===== config.mk =====
export PLATFORM = ihp-sg13g2
export DESIGN_NAME = seq_booth_divider
export DESIGN_NICKNAME = d
export VERILOG_FILES = /design/src/rtl/seq_booth_divider.sv
export SDC_FILE = /design/constraint.sdc
export NUM_CORES = 1
export LEC_CHECK = 0
export BUFFER_PORTS_ARGS = -buffer_cell sg13g2_buf_2
export CAP_MARGIN = 20
export CORE_UTILIZATION = 40
export DETAILED_ROUTE_END_ITERATION = 10
export PLACE_DENSITY = 0.59
export SLEW_MARGIN = 30
export SYNTH_ARGS = -nofsm -noshare
export SYNTH_HDL_FRONTEND = slang
export SYNTH_SLANG_ARGS = --single-unit

===== constraint.sdc =====
create_clock -name clk -period 1.5 [get_ports clk]
set_input_delay 0.225 -clock clk [delete_from_list [all_inputs] [get_ports clk]]
set_output_delay 0.225 -clock clk [all_outputs]
set_load 0.005 [all_outputs]

===== src/rtl/seq_booth_divider.sv =====
// rtl/seq_booth_divider.sv - fixed-latency restoring divider, start/done handshake; DIV_SIGNED_EN enables two's complement operands
module seq_booth_divider #(
    parameter int N = 4
) (
    input  logic             clk,
    input  logic             rst_n,
    input  logic             start,
    input  logic [2*N-1:0]   dividend,
    input  logic [N-1:0]     divisor,
    output logic [2*N-1:0]   quotient,
    output logic [N-1:0]     remainder,
    output logic             busy,
    output logic             done,
    output logic             div_by_zero,
    output logic             overflow
);

    localparam int CW = $clog2(2*N);
    localparam logic [CW-1:0] LAST = CW'(2*N-1);

    typedef enum logic [1:0] {IDLE, CALC, FIX} state_t;

    state_t           state;
    state_t           state_nxt;
    logic [CW-1:0]    count;
    logic [2*N-1:0]   p_rem;
    logic [2*N-1:0]   dq;
    logic [N-1:0]     dvs_mag;
    logic             dv_zero;

    logic [2*N-1:0]   dd_mag_in;
    logic [N-1:0]     dv_mag_in;
    logic [2*N-1:0]   q_fix;
    logic [N-1:0]     r_fix;
    logic             ovf_fix;
    logic             q_bit;

    // Partial remainder stays below |divisor|, so upper bits of p_rem are zero
    // for any nonzero divisor and the full-width compare equals the N+1-bit one.
    assign q_bit = ({p_rem, dq[2*N-1]} >= (2*N+1)'(dvs_mag));

`ifdef DIV_SIGNED_EN
    logic sign_dd;
    logic sign_dv;

    assign dd_mag_in = dividend[2*N-1] ? -dividend : dividend;
    assign dv_mag_in = divisor[N-1] ? -divisor : divisor;
    assign q_fix     = (sign_dd ^ sign_dv) ? -dq : dq;
    assign r_fix     = sign_dd ? -p_rem[N-1:0] : p_rem[N-1:0];
    // Magnitude 2^(2N-1) with matching signs is the only unrepresentable quotient.
    assign ovf_fix   = ~(sign_dd ^ sign_dv) & dq[2*N-1];

    // Capture operand signs when a request is accepted.
    always_ff @(posedge clk or negedge rst_n) begin
        if (!rst_n) begin
            sign_dd <= 1'b0;
            sign_dv <= 1'b0;
        end else if (state == IDLE && start) begin
            sign_dd <= dividend[2*N-1];
            sign_dv <= divisor[N-1];
        end
    end
`else
    assign dd_mag_in = dividend;
    assign dv_mag_in = divisor;
    assign q_fix     = dq;
    assign r_fix     = p_rem[N-1:0];
    assign ovf_fix   = 1'b0;
`endif

    // State register.
    always_ff @(posedge clk or negedge rst_n) begin
        if (!rst_n) begin
            state <= IDLE;
        end else begin
            state <= state_nxt;
        end
    end

    // Next-state logic: IDLE -> CALC on start, 2N iterations, one FIX cycle.
    always_comb begin
        state_nxt = state;
        case (state)
            IDLE: if (start) state_nxt = CALC;
            CALC: if (count == LAST) state_nxt = FIX;
            FIX:  state_nxt = IDLE;
            default: state_nxt = IDLE;
        endcase
    end

    // Datapath: operand capture, shift/subtract iteration and result registers.
    always_ff @(posedge clk or negedge rst_n) begin
        if (!rst_n) begin
            count       <= '0;
            p_rem       <= '0;
            dq          <= '0;
            dvs_mag     <= '0;
            dv_zero     <= 1'b0;
            quotient    <= '0;
            remainder   <= '0;
            busy        <= 1'b0;
            done        <= 1'b0;
            div_by_zero <= 1'b0;
            overflow    <= 1'b0;
        end else begin
            busy <= (state_nxt != IDLE);
            done <= (state == FIX);
            case (state)
                IDLE: begin
                    if (start) begin
                        dq      <= dd_mag_in;
                        dvs_mag <= dv_mag_in;
                        dv_zero <= (divisor == '0);
                        p_rem   <= '0;
                        count   <= '0;
                    end
                end
                CALC: begin
                    p_rem <= q_bit ? (2*N)'({p_rem, dq[2*N-1]} - (2*N+1)'(dvs_mag))
                                   : (2*N)'({p_rem, dq[2*N-1]});
                    dq    <= {dq[2*N-2:0], q_bit};
                    count <= count + CW'(1);
                end
                FIX: begin
                    if (dv_zero) begin
                        quotient    <= '0;
                        remainder   <= '0;
                        div_by_zero <= 1'b1;
                        overflow    <= 1'b0;
                    end else begin
                        quotient    <= q_fix;
                        remainder   <= r_fix;
                        div_by_zero <= 1'b0;
                        overflow    <= ovf_fix;
                    end
                end
                default: ;
            endcase
        end
    end

endmodule


==> metrics, run 1 <==
status=finished, final reports clean; R2R cell count=6; Final Hold Vio Count=0; crit path DAT=1.44 ns; FF-to-FF Start=dq[7]$_DFFE_PN0P_; Initial DRT Pass Iterations=4; R2R setup slack=0.17 ns; critical-path maximum fanout=6; # clock sinks=41; Resize count post-CTS=0; post-synth top area share=55.27%; Crit-path slowest cell=o21ai_1; crit path time final=1.326 ns; Top Family by Delay on Critical Path=compound AO/OA/AOI/OAI gates; clock buffer depth=2; Crit path depth=6; I/O Buffers=29; antenna viol nets, final=0; Die Width=130.3 um; crit-path cells=nor2b_2 > a221oi_1 > nor4_2 > o21ai_1 > mux2_1 > nand2b_1; core area=8622 um^2; pwr dens=974.3 nW/um^2; syn_nets=228; Commonest cells post-synth=dfrbpq_1, o21ai_1, nand2_1; Warnings, synthesis=1; mapped cell area=3634 um^2; CP endpoint kind=flop; most frequent cell after synthesis=dfrbpq_1; Power Total=4.020 mW; Synth Instances=213; Post-DP HPWL=4773 um; RSZ-0062 raised after global routing=no; worst relative slew slack=86.85%; first-pass GRT wire length=10,430 um; CP required=1.61 ns; Synth area leader=dfrbpq_1; Worst Path Class, Setup=flop to flop; Routed WL per cell=23.99 um; Layout area overhead=13.53%; max-fanout violation count=0; GRT Total Usage=5.573%; Rows=24; clock root cell=buf_4; leakage=297.5 nW; sequential area share after synthesis=55.27%; Max Clock Freq=0.7542 GHz; CP peak stage delay=0.27 ns; n_taps=0; Worst Skew=0.003764 ns; CTS H-Tree Depth=3; RePlAce Congestion=0.4759; largest net degree at the start of global routing=9; FILL cells=529; IO Count=31; CP Buf/Inv Count=0; Clock transition at path regs=0.04 ns; CTS tree=done; global-route congestion overflow total=0; initial drt markers=48; number of global-route vias before repair=1,722; Peak VDD IR=0.005389 V; Worst-Margin Slew=0.3298 ns; initial antenna violation count=0; share of layout cells above drive strength 1=16.48%; synth top area cells=dfrbpq_1, o21ai_1, nand2_1; final setup vio count=0; Reg area=2009 um^2; maxcap violations=0; hold slack=0.1796 ns; DIE AREA=16,980 um^2; clock latency on the worst-skew pair=0.23 ns; Die Height=130.3 um; hold buffers post-CTS=0; WL final=6405 um; vias per cell=6.165; final slew viol count=0; Worst Hold Class=primary input to asynchronous set/reset pin; setup_tns=0 ns; Final nets=277; post-synthesis register bit count=41; area of the multi-input gates=1481 um^2; CTS Buf Count=9; DRC viols=0; Setup crit start kind=flop; starting density of the core=42.15%; Primary FF master, synth=dfrbpq_1; worst r2r dst=p_rem[1]$_DFFE_PN0P_; Setup Fix Bufs, Post-CTS=0; Tcrit/Tclk final=88.39%; Avg Cell Area, Syn=17.06 um^2; ant diodes=0; DR vias=1,646; Unique masters post-synth=30
==> worst register-to-register path, stage delays in order, from the launching register on <==
cell and delay, ns:
dfrbpq_1 0.23, nor2b_2 0.09, a221oi_1 0.22, nor4_2 0.10, o21ai_1 0.27, mux2_1 0.22
nand2b_1 0.08
==> cell usage in the layout (no fill, tap or decap) <==
cell type	Yosys	routed
nor2_1	13	13
inv_2	1	1
inv_1	8	15
nand2b_1	12	12
buf_1	10	19
nor4_1	3	3
a22oi_1	4	4
buf_4	1	9
nand2_1	25	25
nand4_1	1	1
tielo	1	1
nor2b_2	1	1
buf_2	0	30
mux2_1	8	8
or2_2	1	1
a21oi_1	11	11
a21o_1	6	6
nor2b_1	5	5
xnor2_1	2	2
o21ai_1	28	28
dfrbpq_1	41	41
and4_1	1	1
a221oi_1	2	2
and2_1	9	9
or3_1	1	1
nor3_1	7	7
mux2_2	1	1
nand3_1	7	7
or4_1	1	1
nor4_2	1	1
xor2_1	1	1
==> metrics by stage <==
| step | std cells | utilization [%] | worst slack (ns) | area (um^2) |
|---|---|---|---|---|
| after floorplan | 213 | - | 0.3689 | 3634 |
| after global placement | 251 | 45.90 | 0.2546 | 3957 |
| after detailed placement | 251 | 45.90 | 0.1864 | 3957 |
| after CTS | 267 | 47.85 | 0.1825 | 4126 |
| after global routing | 267 | 47.85 | 0.06246 | 4126 |
| final | 267 | 47.85 | 0.1741 | 4126 |
==> routing by layer <==
metal   vias to the layer above  GRT usage [%]  wire [um]
Metal5                        -              0          0
Metal4                        0              0         92
Metal3                       30          8.715       2897
Metal2                      752          14.28       3414
Metal1                      864              -          -
==> worst max path at each step <==
| stage | from | to | slack, ns |
|---|---|---|---|
| 5_1_grt | dvs_mag[0]$_DFFE_PN0P_ | p_rem[2]$_DFFE_PN0P_ | 0.06 |
| 4_1_cts | dq[7]$_DFFE_PN0P_ | p_rem[1]$_DFFE_PN0P_ | 0.18 |
| 3_5_place_dp | dq[7]$_DFFE_PN0P_ | p_rem[1]$_DFFE_PN0P_ | 0.19 |
| 2_1_floorplan | dvs_mag[0]$_DFFE_PN0P_ | p_rem[2]$_DFFE_PN0P_ | 0.37 |
| 3_3_place_gp | dvs_mag[0]$_DFFE_PN0P_ | p_rem[2]$_DFFE_PN0P_ | 0.25 |
| 6_report | dq[7]$_DFFE_PN0P_ | p_rem[1]$_DFFE_PN0P_ | 0.17 |
==> cell families (layout without fill, tap and decap cells) <==
logic type	Yosys count	in the layout	synth area share, %
XOR/XNOR	3	3	1.198
flip-flops	41	41	55.27
AO/OA/AOI/OAI	51	51	13.83
multiplexers	9	9	4.543
AND/OR/NAND/NOR	88	88	21.17
other	1	1	0.1997
buffers and inverters	20	74	3.794
==> registers in the layout, summed over array words and instances, names as in the netlist <==
signal,count
busy,1
count,3
div_by_zero,1
done,1
dq,8
dv_zero,1
dvs_mag,4
p_rem,8
quotient,8
remainder,4
state,2
==> power breakdown <==
group	internal [mW]	switching, mW	total, mW
Clock	0.234	0.254	0.489
Sequential	2.06	0.237	2.30
Combinational	0.609	0.622	1.23
==> cell type report <==
class	instances	area share, %
Sequential cell	41	48.68
Multi-Input combinational cell	151	35.88
Timing Repair Buffer	49	9.938
Tie cell	1	0.1759
Inverter	9	1.231
Clock inverter	7	0.9235
Clock buffer	9	3.166
Note: power is estimated with default switching activity, not from simulation.
==> run 2, diff against run 1 <==
CTS_BUF_LIST = sg13g2_buf_8   (was default)
==> metrics, run 2 (synthesis results as in run 1) <==
Worst Hold Class=primary input to asynchronous set/reset pin; # clock sinks=41; Initial DRT Pass Iterations=4; crit path DAT=1.38 ns; internal power=3.132 mW; vias per cell=6.101; Peak VDD IR=0.005384 V; setup_tns=0 ns; Final Hold Vio Count=0; critical-path maximum fanout=6; Die Height=130.3 um; FF-to-FF Start=dq[7]$_DFFE_PN0P_; P_sw=1.148 mW; Rows=24; status=finished, final reports clean; Power Total=4.280 mW; DRC viols=0; Setup crit start kind=flop; Crit-path slowest cell=o21ai_1; ant diodes=0; Final nets=277; Clock power frac=17.4%; CTS tree=done; clock buffer depth=2; maxcap violations=0; final setup vio count=0; DIE AREA=16,980 um^2; number of global-route vias before repair=1,718; Worst Path Class, Setup=flop to flop; CP endpoint kind=flop; starting density of the core=42.15%; clock root cell=buf_8; hold buffers post-CTS=0; R2R setup slack=0.17 ns; crit-path cells=nor2b_2 > a221oi_1 > nor4_2 > o21ai_1 > mux2_1 > nand2b_1; Die Width=130.3 um; Worst-Margin Slew=0.3329 ns; CP required=1.55 ns; Crit path depth=6; DR vias=1,629; Layout area overhead=15.78%; Clock transition at path regs=0.03 ns; final slew viol count=0; I/O Buffers=29; WL final=6399 um; Top Family by Delay on Critical Path=compound AO/OA/AOI/OAI gates; first-pass GRT wire length=10,430 um; CP Buf/Inv Count=0; Resize count post-CTS=0; most frequent cells in the layout=dfrbpq_1, buf_2, o21ai_1, nand2_1, buf_1; RePlAce Congestion=0.4759; leakage=296.3 nW; largest registers=dq: 8 flops, p_rem: 8 flops, quotient: 8 flops; initial drt markers=41; sequential power share=53.8%; IO Count=31; initial antenna violation count=0; GRT Total Usage=5.573%; clock latency on the worst-skew pair=0.17 ns; share of layout cells above drive strength 1=16.48%; max-fanout violation count=0; Tcrit/Tclk final=88.70%; commonest non-fill, non-tap cell in the layout=dfrbpq_1; Post-DP HPWL=4773 um; Setup Fix Bufs, Post-CTS=0; CP peak stage delay=0.27 ns; crit path time final=1.331 ns; Routed WL per cell=23.97 um; largest net degree at the start of global routing=9; sw frac=26.81%; worst relative slew slack=86.72%; FILL cells=520; global-route congestion overflow total=0; CTS H-Tree Depth=3; n_taps=0; Comb pwr share=28.8%; worst r2r dst=p_rem[1]$_DFFE_PN0P_; RSZ-0062 raised after global routing=no; antenna viol nets, final=0; pwr dens=1017 nW/um^2; core area=8622 um^2; Max Clock Freq=0.7516 GHz; Worst Skew=0.002259 ns; R2R cell count=6; CTS Buf Count=9
## run 2: stage by stage
step	setup slack [ns]	hold slack (ns)	instance area (um^2)	util, %	cells
after floorplan	0.3689	0.2698	3634	-	213
after global placement	0.2546	0.2714	3957	45.90	251
after detailed placement	0.1864	0.2761	3957	45.90	251
after CTS	0.1812	0.2334	4208	48.80	267
after global routing	0.06273	0.2345	4208	48.80	267
final	0.1694	0.2403	4208	48.80	267
## run 2: area by class of cell
cell class,instances,area (um^2),share of cell area [%]
sequential,41,2009,47.74
multi-input combinational,151,1481,35.19
timing repair buffer,49,410.1,9.746
clock buffer,9,212.3,5.045
inverter,9,50.80,1.207
clock inverter,7,38.10,0.9056
tie,1,7.258,0.1725
## run 2: power by group through the flow
| stage | clock network [mW] | logic [mW] | registers [mW] |
|---|---|---|---|
| CTS | 0.762 | 1.23 | 2.31 |
| global placement | 0 | 1.23 | 2.31 |
| detailed placement | 0 | 1.22 | 2.32 |
| finish | 0.743 | 1.23 | 2.30 |
| global route | 0.810 | 1.40 | 2.35 |
| floorplan | 0 | 0.932 | 2.25 |
## run 2: worst max-delay path by stage
stage / startpoint / to / slack (ns)
finish: dq[7]$_DFFE_PN0P_ / p_rem[1]$_DFFE_PN0P_ / 0.17
global route: dvs_mag[0]$_DFFE_PN0P_ / p_rem[2]$_DFFE_PN0P_ / 0.06
global placement: dvs_mag[0]$_DFFE_PN0P_ / p_rem[2]$_DFFE_PN0P_ / 0.25
CTS: dvs_mag[0]$_DFFE_PN0P_ / p_rem[2]$_DFFE_PN0P_ / 0.18
detailed placement: dq[7]$_DFFE_PN0P_ / p_rem[1]$_DFFE_PN0P_ / 0.19
floorplan: dvs_mag[0]$_DFFE_PN0P_ / p_rem[2]$_DFFE_PN0P_ / 0.37
## run 2: layer usage
layer / GRT usage, % / wire length [um]
Metal5: 0 / 0
Metal4: 0 / 78
Metal3: 8.715 / 2871
Metal2: 14.28 / 3449
==> run 3, diff against run 2 <==
ABC_AREA = 1   (was default)
CTS_BUF_LIST = default   (was sg13g2_buf_8)
PLACE_DENSITY = 0.6   (was 0.59)
==> metrics, run 3 <==
status=finished, final reports clean; Clock transition at path regs=0.05 ns; Die Height=126.8 um; final slew viol count=0; area of the multi-input gates=1121 um^2; Worst-Margin Slew=0.2427 ns; Worst Skew=0.006986 ns; number of global-route vias before repair=1,501; FILL cells=478; Warnings, synthesis=1; Commonest cells post-synth=nand2_1, dfrbpq_1, o21ai_1; GRT Total Usage=5.178%; vias per cell=5.399; maxcap violations=0; critical-path maximum fanout=7; post-synthesis register bit count=41; dpl ws=0.07476 ns; Synth area leader=dfrbpq_1; final instance area=3905 um^2; Post-DP HPWL=4337 um; hold wc startpoint=divisor[2]; global-route congestion overflow total=0; placed cells=246; Final Hold Vio Count=0; CP required=1.59 ns; Primary FF master, synth=dfrbpq_1; Rows=23; clock root cell=buf_4; n_taps=0; clock latency on the worst-skew pair=0.23 ns; Setup crit start=dvs_mag[0]$_DFFE_PN0P_; leakage=267.5 nW; initial drt markers=34; RSZ-0062 raised after global routing=no; Worst Hold Class=primary input to flop; max-fanout violation count=0; # clock sinks=41; RePlAce Congestion=0.4587; largest net degree at the start of global routing=9; clock buffer depth=2; syn_nets=221; final setup vio count=0; CTS Buf Count=9; worst relative slew slack=90.32%; first-pass GRT wire length=9007 um; Tcrit/Tclk final=92.58%; sequential area share after synthesis=59.55%; synth top area cells=dfrbpq_1, o21ai_1, nand2_1; Reg area=2009 um^2; share of layout cells above drive strength 1=19.01%; core area=7929 um^2; crit path time final=1.389 ns; DR vias=1,420; CTS H-Tree Depth=3; Metal2 wire length=2828 um; Unique masters post-synth=20; fin cells=263; ant diodes=0; setup_tns=0 ns; Layout area overhead=15.76%; largest registers=dq: 8 flops, p_rem: 8 flops, quotient: 8 flops; Die Width=126.8 um; Peak VDD IR=0.008482 V; most frequent cells in the layout=nand2_1, dfrbpq_1, o21ai_1, inv_1, buf_2; antenna viol nets, final=0; Final nets=273; post-synth top area share=59.55%; Metal3 Wirelength=2672 um; I/O Buffers=29; routed wl Metal4=38 um; Max Clock Freq=0.7201 GHz; CP endpoint kind=flop; Power Total=4.036 mW; DRC viols=0; WL final=5539 um; IO Count=31; Setup crit start kind=flop; Final WS setup=0.1113 ns; placed instance area=3727 um^2; Routed WL per cell=21.06 um; commonest non-fill, non-tap cell in the layout=nand2_1; initial antenna violation count=0; DIE AREA=16,090 um^2; Worst Path Class, Setup=flop to flop; Initial DRT Pass Iterations=4; starting density of the core=42.54%; CTS tree=done; FF-to-FF Start=dvs_mag[0]$_DFFE_PN0P_; most frequent cell after synthesis=nand2_1; crit path DAT=1.48 ns; pwr dens=1034 nW/um^2; Synth Instances=206; mapped cell area=3373 um^2; Avg Cell Area, Syn=16.37 um^2
==> run 3: changes by cell type after synthesis, sizes merged, moves of 5 or more <==
cell | previous run | this run
o21ai | 28 | 36
a21o | 6 | 0
nor2b | 6 | 0
inv | 9 | 31
nand2b | 12 | 2
and2 | 9 | 0
a22oi | 4 | 9
nand2 | 25 | 45
mux2 | 9 | 1
==> run 3: final cells by class <==
cell class	instances	share of cell area, %
sequential	41	51.44
multi-input combinational	126	28.72
clock inverter	7	0.9758
timing repair buffer	48	10.78
tie	1	0.1859
inverter	31	4.554
clock buffer	9	3.346
==> run 3: path summary, 6_finish.rpt <==
path,slack (ns),end,cells past startpoint
setup / recovery,0.11,p_rem[3]$_DFFE_PN0P_,13
hold / removal,0.16,dvs_mag[2]$_DFFE_PN0P_,3
setup reg to reg,0.11,p_rem[3]$_DFFE_PN0P_,13
hold reg to reg,0.29,quotient[6]$_DFFE_PN0P_,2
max in group asynchronous,0.86,quotient[7]$_DFFE_PN0P_,3
min in group asynchronous,0.26,dvs_mag[2]$_DFFE_PN0P_,1
==> run 3: timing repair <==
item | 4_1_cts | 5_1_grt
setup buffers | 0 | 1
endpoints found under the setup margin | 0 | 8
hold buffers | 0 | 0
endpoints found under the hold margin | 0 | 0
resized for setup | 0 | 1
==> run 3: logic make-up (layout without fill, tap and decap cells) <==
logic type	Yosys count	after routing	share of synthesized area, %
xor+xnor	6	6	2.582
buf+inv	38	95	6.994
other cells	1	1	0.2152
simple gates	67	67	15.66
compound gates	52	52	14.46
mux	1	1	0.5380
flops	41	41	59.55
==> run 3: power breakdown <==
group	total, mW	internal (mW)	switching (mW)
Clock	0.482	0.234	0.248
Combinational	1.23	0.515	0.713
Sequential	2.33	2.16	0.167
==> run 3: routing by layer <==
layer	vias up	share of wire (%)	track usage (%)
Metal5	-	0	0
Metal1	804	-	-
Metal3	9	48	8.707
Metal4	0	0.69	0
Metal2	607	51	12.41
==> run 3: worst max-delay path, cell delays in order (launching register included) <==
cell and delay [ns]:
dfrbpq_1 0.21, inv_2 0.05, nor2_2 0.07, o21ai_1 0.10, nand2_1 0.07, nand2_2 0.07, nand2_2 0.04, nand3_1 0.13
nor3_2 0.13, nand3_1 0.08, buf_2 0.13, a21oi_1 0.08, nand2_1 0.06, o21ai_1 0.04
==> run 3: stage by stage <==
step / utilization, % / hold WS (ns)
final: 49.24 / 0.1632
after global routing: 49.24 / 0.1532
after CTS: 49.13 / 0.1582
after detailed placement: 47.00 / 0.2807
after global placement: 47.00 / 0.2790
after floorplan: - / 0.2649
